<file path="config.mk">
export PLATFORM = ihp-sg13g2
export DESIGN_NAME = flag_bank_arbiter
export DESIGN_NICKNAME = d
export VERILOG_FILES = /design/src/rtl/flag_bank_arbiter.sv
export SDC_FILE = /design/constraint.sdc
export NUM_CORES = 1
export LEC_CHECK = 0
export BUFFER_PORTS_ARGS = -buffer_cell sg13g2_buf_2
export CAP_MARGIN = 10
export CORE_AREA = 20 20 83 86
export DETAILED_ROUTE_END_ITERATION = 8
export DIE_AREA = 0 0 103 106
export GPL_ROUTABILITY_DRIVEN = 1
export PLACE_DENSITY = 0.74
export SLEW_MARGIN = 20
export SYNTH_ARGS = -nofsm -noshare
export SYNTH_HDL_FRONTEND = slang
export SYNTH_SLANG_ARGS = --single-unit
</file>
<file path="constraint.sdc">
create_clock -name clk -period 3.9 [get_ports clk]
set_clock_uncertainty 0.2 [all_clocks]
set_input_delay 0.39 -clock clk [delete_from_list [all_inputs] [get_ports clk]]
set_output_delay 0.39 -clock clk [all_outputs]
set_load 0.05 [all_outputs]
</file>
<file path="src/rtl/flag_bank_arbiter.sv">
// Shared SR status-flag bank written by NREQ requesters through a
// round-robin arbiter that accepts at most one set/clear per cycle.
module flag_bank_arbiter #(
  parameter int NREQ  = 4,
  parameter int NFLAG = 8,
  parameter int IDX_W = 3,
  parameter int RQ_W  = 2
) (
  input  logic                    clk,
  input  logic                    reset,
  input  logic                    clr_all,
  input  logic [NREQ-1:0]         req_valid,
  input  logic [2*NREQ-1:0]       req_op,
  input  logic [IDX_W*NREQ-1:0]   req_idx,
  output logic [NREQ-1:0]         req_ready,
  output logic [NFLAG-1:0]        flags,
  output logic                    upd_valid,
  output logic [RQ_W-1:0]         upd_id,
  output logic                    upd_err
);

  logic [NFLAG-1:0] flags_q, flags_d;
  logic [RQ_W-1:0]  rr_ptr_q, rr_ptr_d;
  logic             upd_valid_q, upd_valid_d;
  logic [RQ_W-1:0]  upd_id_q, upd_id_d;
  logic             upd_err_q, upd_err_d;

  logic             grant;
  logic [RQ_W-1:0]  win_id;
  logic [1:0]       win_op;
  logic [IDX_W-1:0] win_idx;
  logic             idx_ok;
  int               scan_c;

  // Rotating priority scan starting at rr_ptr; first valid requester wins.
  always_comb begin
    grant     = 1'b0;
    win_id    = '0;
    scan_c    = 0;
    req_ready = '0;
    if (!reset && !clr_all) begin
      for (int k = 0; k < NREQ; k++) begin
        scan_c = int'(rr_ptr_q) + k;
        if (scan_c >= NREQ) scan_c = scan_c - NREQ;
        if (!grant && req_valid[scan_c]) begin
          grant  = 1'b1;
          win_id = RQ_W'(scan_c);
        end
      end
    end
    if (grant) req_ready[win_id] = 1'b1;
  end

  always_comb begin
    win_op  = req_op[2*int'(win_id) +: 2];
    win_idx = req_idx[IDX_W*int'(win_id) +: IDX_W];
    idx_ok  = (int'(win_idx) < NFLAG);
  end

  always_comb begin
    flags_d     = flags_q;
    rr_ptr_d    = rr_ptr_q;
    upd_valid_d = grant;
    upd_id_d    = upd_id_q;
    upd_err_d   = 1'b0;
    if (clr_all) begin
      flags_d = '0;
    end else if (grant) begin
      if (idx_ok) begin
        case (win_op)
          2'b01:   flags_d[win_idx] = 1'b0;
          2'b10:   flags_d[win_idx] = 1'b1;
          default: flags_d = flags_q;
        endcase
      end
      upd_id_d  = win_id;
      upd_err_d = (win_op == 2'b11) || !idx_ok;
      if (int'(win_id) == NREQ - 1) rr_ptr_d = '0;
      else                          rr_ptr_d = win_id + 1'b1;
    end
  end

  always_ff @(posedge clk) begin
    if (reset) begin
      flags_q     <= '0;
      rr_ptr_q    <= '0;
      upd_valid_q <= 1'b0;
      upd_id_q    <= '0;
      upd_err_q   <= 1'b0;
    end else begin
      flags_q     <= flags_d;
      rr_ptr_q    <= rr_ptr_d;
      upd_valid_q <= upd_valid_d;
      upd_id_q    <= upd_id_d;
      upd_err_q   <= upd_err_d;
    end
  end

  assign flags     = flags_q;
  assign upd_valid = upd_valid_q;
  assign upd_id    = upd_id_q;
  assign upd_err   = upd_err_q;

endmodule

</file>
==> results of run 1 <==
## cells in the mapped netlist (all sizes together)
cell type and count:
mux2 3, nand3b 3, xor2 1, nor2 11, o21ai 15, nand3 2, or3 1, nand4 2
buf 1, inv 10, nand2b 4, or4 1, or2 2, a21o 1, nand2 16, and2 10
a21oi 14, tiehi 1, dfrbpq 14, nor3 6, a221oi 4, nor2b 8, a22oi 3
## worst max-delay path by stage
| stage | from | cells after the start | to | slack [ps] |
|---|---|---|---|---|
| global placement | reset | 7 | flags[3] | 1590 |
| CTS | rr_ptr_q[1] | 8 | flags[4] | 1670 |
| finish | rr_ptr_q[1] | 8 | flags[4] | 1650 |
| detailed placement | req_valid[0] | 9 | flags[4] | 1490 |
| floorplan | req_valid[2] | 8 | flags[4] | 1640 |
| global route | rr_ptr_q[1] | 8 | flags[4] | 1490 |
## logic make-up (layout without fill, tap and decap cells)
kind of cell | Yosys count | after routing | synth area share [%]
AOI/OAI and AO/OA | 37 | 37 | 20.6
xor gates and xnor gates | 1 | 1 | 0.817
other | 1 | 14 | 0.409
and+or+nand+nor | 66 | 66 | 33.0
muxes | 3 | 3 | 3.06
buffers and inverters | 11 | 56 | 3.47
DFF | 14 | 14 | 38.6
## through the flow
stage / hold WS, ps / total power [µW] / setup WS (ps) / cells / util, %
2_1_floorplan: 209 / 250 / 1640 / 146 / -
6_report: 105 / 313 / 1650 / 191 / 60.4
5_1_grt: 134 / 325 / 1490 / 191 / 60.4
3_5_place_dp: 88.7 / 272 / 1490 / 188 / 59.7
3_3_place_gp: 85.4 / 271 / 1590 / 188 / 59.7
4_1_cts: 111 / 313 / 1670 / 191 / 60.4
## worst max-delay path, stage by stage, from the launching register on
cell and delay, ps:
dfrbpq_1 290, nand2_2 80, a221oi_1 380, nor2_2 210
mux2_1 160, a221oi_1 270, nand3_1 290, o21ai_1 150
a21oi_1 90
## layer usage
layer   GRT usage (%)  up-vias
Metal5              0        -
Metal4              0        2
Metal2           14.8      472
Metal1              -      574
Metal3           8.95       33
## power groups by stage
| stage | clock network [µW] | logic, µW | registers (µW) |
|---|---|---|---|
| 2_1_floorplan | 0 | 40.9 | 209 |
| 3_3_place_gp | 0 | 66.1 | 205 |
| 3_5_place_dp | 0 | 67.4 | 205 |
| 4_1_cts | 45.6 | 67.7 | 200 |
| 5_1_grt | 50.3 | 74.6 | 200 |
| 6_report | 43.9 | 68.3 | 200 |
## layout make-up
class / instances / area share [%]
clock buffer: 3 / 1.19
sequential: 14 / 30.1
timing repair buffer: 43 / 17.0
multi-input combinational: 107 / 44.8
inverter: 10 / 2.39
tie: 14 / 4.46
## registers in the layout, indices dropped and copies added (netlist names)
register and count:
flags 8, upd_valid 1, upd_id 2, rr_ptr_q 2
upd_err 1
==> impl_metrics.toml, run 1 <==
[synth]
yosysTopAreaCell = "dfrbpq_1"
synth_area_um2 = 1780
seq_area_frac_synth_pct = 38.6
syn_inst = 133
ys_types = 27
synth_top_area_share_pct = 38.6
yosys-top-cells-area = "dfrbpq_1 39%, o21ai_1 7.7%, a21oi_1 7.2%"
ys_ff_latch = 14
syn_avg_cell_area_um2 = 13.4
yosysWarnings = 1

[sta]
clock.fmax_mhz = 444
setup_violations = 0
relSlewSlack_pct = 82.3
rsz0062_at_grt = "false"
tns_ps = 0
worst_pin_slew_ps = 443
slew_violations = 0
period_minus_slack_ps = 2250
drv_fanout = 0
finalCritPeriodShare_pct = 57.8
finalHoldViolCount = 0

[clock_network]
cts_tree = "done"
clk_pin_slew_worst_paths_ps = 80
root_buffer = "buf_2"
htree_num_levels = 1
clockBufferDepth = 2
clk-insertion-delay-late_ps = 180
cts.sinks = 14
cts_buffers = 3
cts_resized = 0
holdBufCountCts = 0
cts_setup_buffers = 0

[route]
routed-wl-metal3_mm = 1.97
drt_first_iter_violations = 53
wl_metal4_um = 129
drt-total-wl_mm = 4.25
num_vias = 1081
drc_errors = 0
dr.pass1.iters = 4
highest_layer = "Metal5"
viasPerCell = 5.66
ant_nets = 0
wl_metal2_mm = 2.15
wl_per_cell_um = 22.3

[pwr]
leakage_uw = 0.101
clkPwrFrac_pct = 14.1
pwr-share-comb_pct = 21.8
p_sw_uw = 71.2
p_seq_share_pct = 64.1
powerDensity_nw_per_um2 = 137
peakVddDrop_mv = 2.07
p_sw_share_pct = 22.8
p_int_uw = 241

[worst_hold_path]
whs_endpoint = "flags[6]"
min_from = "flags[6]"
hold_depth = 2
hold_path.class = "flop to flop"

[worst_setup_path]
arrival_ps = 2110
crit_path_max_fanout = 8
cp.required_ps = 3750
crit_path_end_kind = "flop"
r2r_slack_ps = 1650
r2r_start = "rr_ptr_q[1]"
startpoint_type = "flop"
rr_worst_depth = 8
r2r_end = "flags[4]"
critical_path_class = "flop to flop"

[global_route]
grt_pass1_wl_mm = 6.88
grt-ovfl-total = 0
grt_pass1_vias = 1090
grt_max_degree = 9
grtUsageTotal_pct = 5.71
grt_antenna_before_repair = 0

[floorplanning]
io_pins = 43
tap_cells = 0
initial_utilization_pct = 47.1
core-area_um2 = 3770
die_w_um = 103
fp.dieH_um = 106
die_area_um2 = 10900
row_count = 16

[placed_design]
routabilityCongestion = 0.541
numPortBuffers = 42
place_area_um2 = 2250
post-dp-hpwl_mm = 3.62

[job]
maxCapViolations = 0

[cells_and_area]
fin_nets = 220
multiInputGateArea_um2 = 1020
register_area_um2 = 686
final_common_cell = "buf_2"
n_antenna_cell = 0
finalInstanceArea_um2 = 2280
fillerInstances = 231
mostFrequentLayoutCells = "45 x buf_2, 15 x o21ai_1, 15 x nand2_1"
area_growth_pct = 28.3
drive_gt1_share_pct = 25.7

[status]
status = "finished clean"
(Power assumes the default switching activity.)
==> run 2, diff against run 1 <==
--- a/config.mk
+++ b/config.mk
@@ -5,13 +5,14 @@
 export SDC_FILE = /design/constraint.sdc
 export NUM_CORES = 1
 export LEC_CHECK = 0
+export ABC_AREA = 1
 export BUFFER_PORTS_ARGS = -buffer_cell sg13g2_buf_2
 export CAP_MARGIN = 10
-export CORE_AREA = 20 20 83 86
+export CORE_MARGIN = 20
+export CORE_UTILIZATION = 55
 export DETAILED_ROUTE_END_ITERATION = 8
-export DIE_AREA = 0 0 103 106
 export GPL_ROUTABILITY_DRIVEN = 1
-export PLACE_DENSITY = 0.74
+export PLACE_DENSITY = 0.82
 export SLEW_MARGIN = 20
 export SYNTH_ARGS = -nofsm -noshare
 export SYNTH_HDL_FRONTEND = slang
==> constraint.sdc (replaced) <==
create_clock -name clk -period 2.2 [get_ports clk]
set_clock_uncertainty 0.2 [all_clocks]
set_input_delay 0.22 -clock clk [delete_from_list [all_inputs] [get_ports clk]]
set_output_delay 0.22 -clock clk [all_outputs]
set_load 0.05 [all_outputs]
==> run 2 against run 1 <==
Compared with the run above:
- final area is 43% higher
- sequential power is 86% higher
- power increased to 2.9 times the previous value
- highest routed layer is now Metal4
==> impl_metrics.toml, run 2 <==
[status]
status = "finished clean"

[floorplanning]
core-area_um2 = 4350
fp.dieH_um = 108
die_w_um = 108
row_count = 17
tap_cells = 0
io_pins = 43
initial_utilization_pct = 58.3
die_area_um2 = 11600

[worst_setup_path]
path_buf_inv = 4
arrival_ps = 1930
critical_path.most_common_cell = "nand2_2"
slowest_stage = "dfrbpq_2"
crit_path_end_kind = "flop"
worst_path_largest_cell_delay_ps = 230
path_cells = "buf_8 > inv_4 > nand2_1 > nand2_1 > nand2_1 > nand2_1 > nand2_2 > nand3_1 > nand3_1 > buf_8 > buf_4 > nand3_1 > nand2_2 > nor2_2 > nand2_2 > nand2_2 > nand2_2 > nor2b_1 > nor2_1 > nor2_1"
critical_path_class = "flop to flop"
cp.required_ps = 2050
r2r_slack_ps = 120
critPathTopFamily = "simple AND/OR/NAND/NOR gates"
startpoint_type = "flop"
crit_path_max_fanout = 8

[placed_design]
post-dp-hpwl_mm = 4.45
routabilityCongestion = 0.563
dp_worst_setup_slack_ps = 69.4
place_area_um2 = 3020
numPortBuffers = 42

[synth]
post-synth-top-count-cell = "nand2_1"
yosysWarnings = 1
synth_area_um2 = 2530
syn_inst = 239
ys_top_cells_by_count = "66 x nand2_1, 46 x nor2_1, 25 x inv_1"
ys_ff_latch = 14
synth_top_area_share_pct = 27.1
yosys-top-cells-area = "dfrbpq_1 27%, nand2_1 19%, nor2_1 13%"
seq_area_frac_synth_pct = 27.1
synth_ff_type = "dfrbpq_1"
syn_avg_cell_area_um2 = 10.6
yosysTopAreaCell = "dfrbpq_1"
ys_types = 22

[job]
maxCapViolations = 0

[sta]
finalCritPeriodShare_pct = 94.4
tns_ps = 0
relSlewSlack_pct = 92.5
setup_violations = 0
drv_fanout = 0
period_minus_slack_ps = 2080
slew_violations = 0
layout_setup_ws_ps = 123
worst_pin_slew_ps = 189
clock.fmax_mhz = 481
finalHoldViolCount = 0

[global_route]
grt_pass1_vias = 1637
grtUsageTotal_pct = 6.68
grt_antenna_before_repair = 0
grt-ovfl-total = 0
grt_pass1_wl_mm = 8.76
grt_max_degree = 9

[route]
routed-wl-metal3_mm = 2.57
dr.pass1.iters = 4
drt-total-wl_mm = 5.59
wl_metal2_mm = 2.84
ant_nets = 0
viasPerCell = 5.25
wl_metal4_um = 173
drt_first_iter_violations = 79
drc_errors = 0
wl_per_cell_um = 18.0
num_vias = 1632

[clock_network]
clk_pin_slew_worst_paths_ps = 70
root_buffer = "buf_2"
cts_tree = "done"
cts.sinks = 14
htree_num_levels = 1
clockBufferDepth = 2
cts_buffers = 3
clk-insertion-delay-late_ps = 170

[worst_hold_path]
hold_path.class = "flop to flop"

[cells_and_area]
largest_reg_flops = 8
register_area_um2 = 689
finalInstanceArea_um2 = 3260
mostFrequentLayoutCells = "58 x nand2_1, 48 x buf_2, 37 x nor2_1, 25 x inv_1, 18 x nor2b_1"
final_util_pct = 75.0
final_common_cell = "nand2_1"
area_growth_pct = 28.6
multiInputGateArea_um2 = 1690
fillerInstances = 235
fin_nets = 340
drive_gt1_share_pct = 29.9
n_antenna_cell = 0

[pwr]
powerDensity_nw_per_um2 = 276
peakVddDrop_mv = 6.01
leakage_uw = 0.0848
run 2: layer usage:
layer	global-route usage [%]	part of all wire, %	up-vias
Metal2	15.7	51	712
Metal3	11.3	46	36
Metal1	-	-	884
Metal5	0	0	-
Metal4	0.215	3.1	0
run 2: kinds of logic after synthesis:
group | after synthesis | share of synthesized area [%]
flops | 14 | 27.1
other cells | 1 | 0.286
buf+inv | 32 | 9.74
compound gates | 7 | 2.58
xor+xnor | 2 | 1.15
simple gates | 183 | 59.2
run 2: worst paths after layout:
path / cells after the start / from / endpoint
max: 20 / rr_ptr_q[0] / flags[0]
min: 2 / upd_id[1] / upd_id[1]
max reg2reg: 20 / rr_ptr_q[0] / flags[0]
min reg2reg: 2 / upd_id[1] / upd_id[1]
run 2: timing repair:
item,CTS,global route
hold endpoints to repair,3,0
endpoints found under the setup margin,0,11
setup buffers,0,8
hold buffers,1,0
resized for setup,0,30
run 2: final cells by class:
cell class                 count  share of cell area [%]
multi-input combinational    192                    51.9
sequential                    14                    21.1
timing repair buffer          62                    18.5
inverter                      26                    4.51
tie                           14                    3.12
clock buffer                   3                   0.835
run 2: stage by stage:
stage,power [µW],hold slack (ps),cells
2_1_floorplan,679,72.7,252
3_3_place_gp,761,91.2,299
3_5_place_dp,762,92.8,299
4_1_cts,834,113,303
5_1_grt,955,136,311
6_report,899,109,311
run 2: worst register-to-register path: cells and delay by family, from the launching register on:
family	cells	stage delay [ps]
AND/OR/NAND/NOR	16	1160
flip-flops	1	230
buffers and inverters	4	360
run 2: where the power goes:
part           switching [µW]  internal (µW)
sequential               9.25            363
combinational             283            171
clock                    45.9           27.4
==> run 3, diff against run 2 <==
--- a/config.mk
+++ b/config.mk
@@ -13,7 +13,7 @@
 export DETAILED_ROUTE_END_ITERATION = 8
 export GPL_ROUTABILITY_DRIVEN = 1
 export PLACE_DENSITY = 0.82
-export SLEW_MARGIN = 20
+export SLEW_MARGIN = 0
 export SYNTH_ARGS = -nofsm -noshare
 export SYNTH_HDL_FRONTEND = slang
 export SYNTH_SLANG_ARGS = --single-unit
==> constraint.sdc (replaced) <==
create_clock -name clk -period 2.1 [get_ports clk]
set_clock_uncertainty 0.2 [all_clocks]
set_input_delay 0.21 -clock clk [delete_from_list [all_inputs] [get_ports clk]]
set_output_delay 0.21 -clock clk [all_outputs]
set_load 0.05 [all_outputs]
==> run 3 against run 2 <==
Compared with the run above:
- clock power grew 12%
- sequential cell count is the same
- utilization is 3.0 points higher
- power rose by 11%
==> impl_metrics.toml, run 3 (synthesis gave the netlist of run 2 again) <==
[sta]
setup_violations = 0
layout_setup_ws_ps = 31.5
finalCritPeriodShare_pct = 98.5
drv_fanout = 0
rsz0062_at_grt = "true"
period_minus_slack_ps = 2070
worst_pin_slew_ps = 229
relSlewSlack_pct = 90.9
hold_ws_ps = 120
clock.fmax_mhz = 483
finalHoldViolCount = 0
slew_violations = 0

[worst_setup_path]
worst_path_largest_cell_delay_ps = 220
slowest_stage = "dfrbpq_2"
rr_worst_depth = 20
path_cells = "buf_8 > nand2_1 > nand2_2 > inv_1 > nand2_2 > nor2_1 > nand2_1 > nand3_1 > nand3_1 > buf_2 > buf_2 > nand3_1 > nand2_2 > nor2_2 > nand2_2 > nand2_2 > nand2_2 > nor2b_1 > nor2_1 > nor2_1"
cp.required_ps = 1960
startpoint_type = "flop"
critical_path_class = "flop to flop"
critPathTopFamily = "simple AND/OR/NAND/NOR gates"
crit_path_end_kind = "flop"
critical_path.most_common_cell = "nand2_2"
arrival_ps = 1930
path_depth = 20
r2r_slack_ps = 30
crit_path_max_fanout = 8
path_buf_inv = 4

[route]
dr.pass1.iters = 4
wl_per_cell_um = 19.5
wl_metal4_um = 372
viasPerCell = 5.42
wl_metal2_mm = 3.17
drt-total-wl_mm = 6.29
routed-wl-metal3_mm = 2.74
num_vias = 1752
drt_first_iter_violations = 78
ant_nets = 0
drc_errors = 0

[pwr]
p_sw_share_pct = 39.2
p_int_uw = 608
power.total_uw = 999
p_sw_uw = 391
clkPwrFrac_pct = 8.3
powerDensity_nw_per_um2 = 295
peakVddDrop_mv = 1.71
p_seq_share_pct = 38.5
leakage_uw = 0.0758
pwr-share-comb_pct = 53.2

[global_route]
grtUsageTotal_pct = 7.05
grt_antenna_before_repair = 0
grt-ovfl-total = 0
grt_pass1_vias = 1630
grt_max_degree = 9
grt_pass1_wl_mm = 9.18

[floorplanning]
die_w_um = 108
core-area_um2 = 4350
fp.dieH_um = 108
row_count = 17
tap_cells = 0
initial_utilization_pct = 58.3
die_area_um2 = 11600
io_pins = 43

[clock_network]
cts_buffers = 3
cts.sinks = 14
clk_pin_slew_worst_paths_ps = 80
htree_num_levels = 1
cts_tree = "done"
root_buffer = "buf_2"
clockBufferDepth = 2
clk-insertion-delay-late_ps = 170

[worst_hold_path]
hold_depth = 2
hold_path.class = "flop to flop"

[placed_design]
numPortBuffers = 42
routabilityCongestion = 0.563
post-dp-hpwl_mm = 4.65
dp_worst_setup_slack_ps = 61.8
place_inst = 304

[cells_and_area]
multiInputGateArea_um2 = 1760
drive_gt1_share_pct = 34.1
fin_nets = 352
largest_reg_flops = 8
mostFrequentLayoutCells = "53 x nand2_1, 53 x buf_2, 34 x nor2_1, 25 x inv_1"
area_growth_pct = 33.8
fillerInstances = 232
register_area_um2 = 688
n_antenna_cell = 0
final_cells = 323

[job]
maxCapViolations = 0

[status]
status = "finished clean"
## run 3: path summary, 6_finish.rpt
kind / from / endpoint
min reg2reg: flags[2] / flags[2]
max: rr_ptr_q[0] / flags[4]
min: flags[2] / flags[2]
max reg2reg: rr_ptr_q[0] / flags[4]
## run 3: routing by layer
layer / track usage (%) / vias to the layer above / part of all wire, %
Metal3: 11.6 / 71 / 44
Metal5: 0 / - / 0
Metal4: 0 / 0 / 5.9
Metal1: - / 911 / -
Metal2: 17.3 / 770 / 50
## run 3: through the flow
step                      utilization [%]  area [µm²]  TNS (ps)
after floorplan                         -        2630         0
after global placement               70.0        3040         0
after detailed placement             70.0        3040         0
after CTS                            71.0        3090         0
after global routing                 78.0        3390      -652
final                                78.0        3390         0
## run 3: repair_timing
action | CTS | global route
hold endpoints to repair | 3 | 0
hold buffers | 1 | 0
gates resized for setup | 0 | 49
endpoints found under the setup margin | 0 | 11
setup buffers | 0 | 15
## run 3: power groups by stage
stage               logic, µW  registers [µW]  clock network (µW)
global placement          411             392                   0
finish                    532             385                82.4
global route              576             385                94.0
detailed placement        414             393                   0
floorplan                 304             408                   0
CTS                       417             384                84.7
## run 3: area by class of cell
class                           count  area share (%)
Multi-Input combinational cell    192            51.8
Sequential cell                    14            20.3
Timing Repair Buffer               74            19.7
Inverter                           26            4.33
Tie cell                           14            3.00
Clock buffer                        3           0.803
## run 3: worst register-to-register path: cells and delay by family (launching register included)
family,cells,stage delay [ps]
flip-flops,1,220
AND/OR/NAND/NOR,16,1160
buffers and inverters,4,370
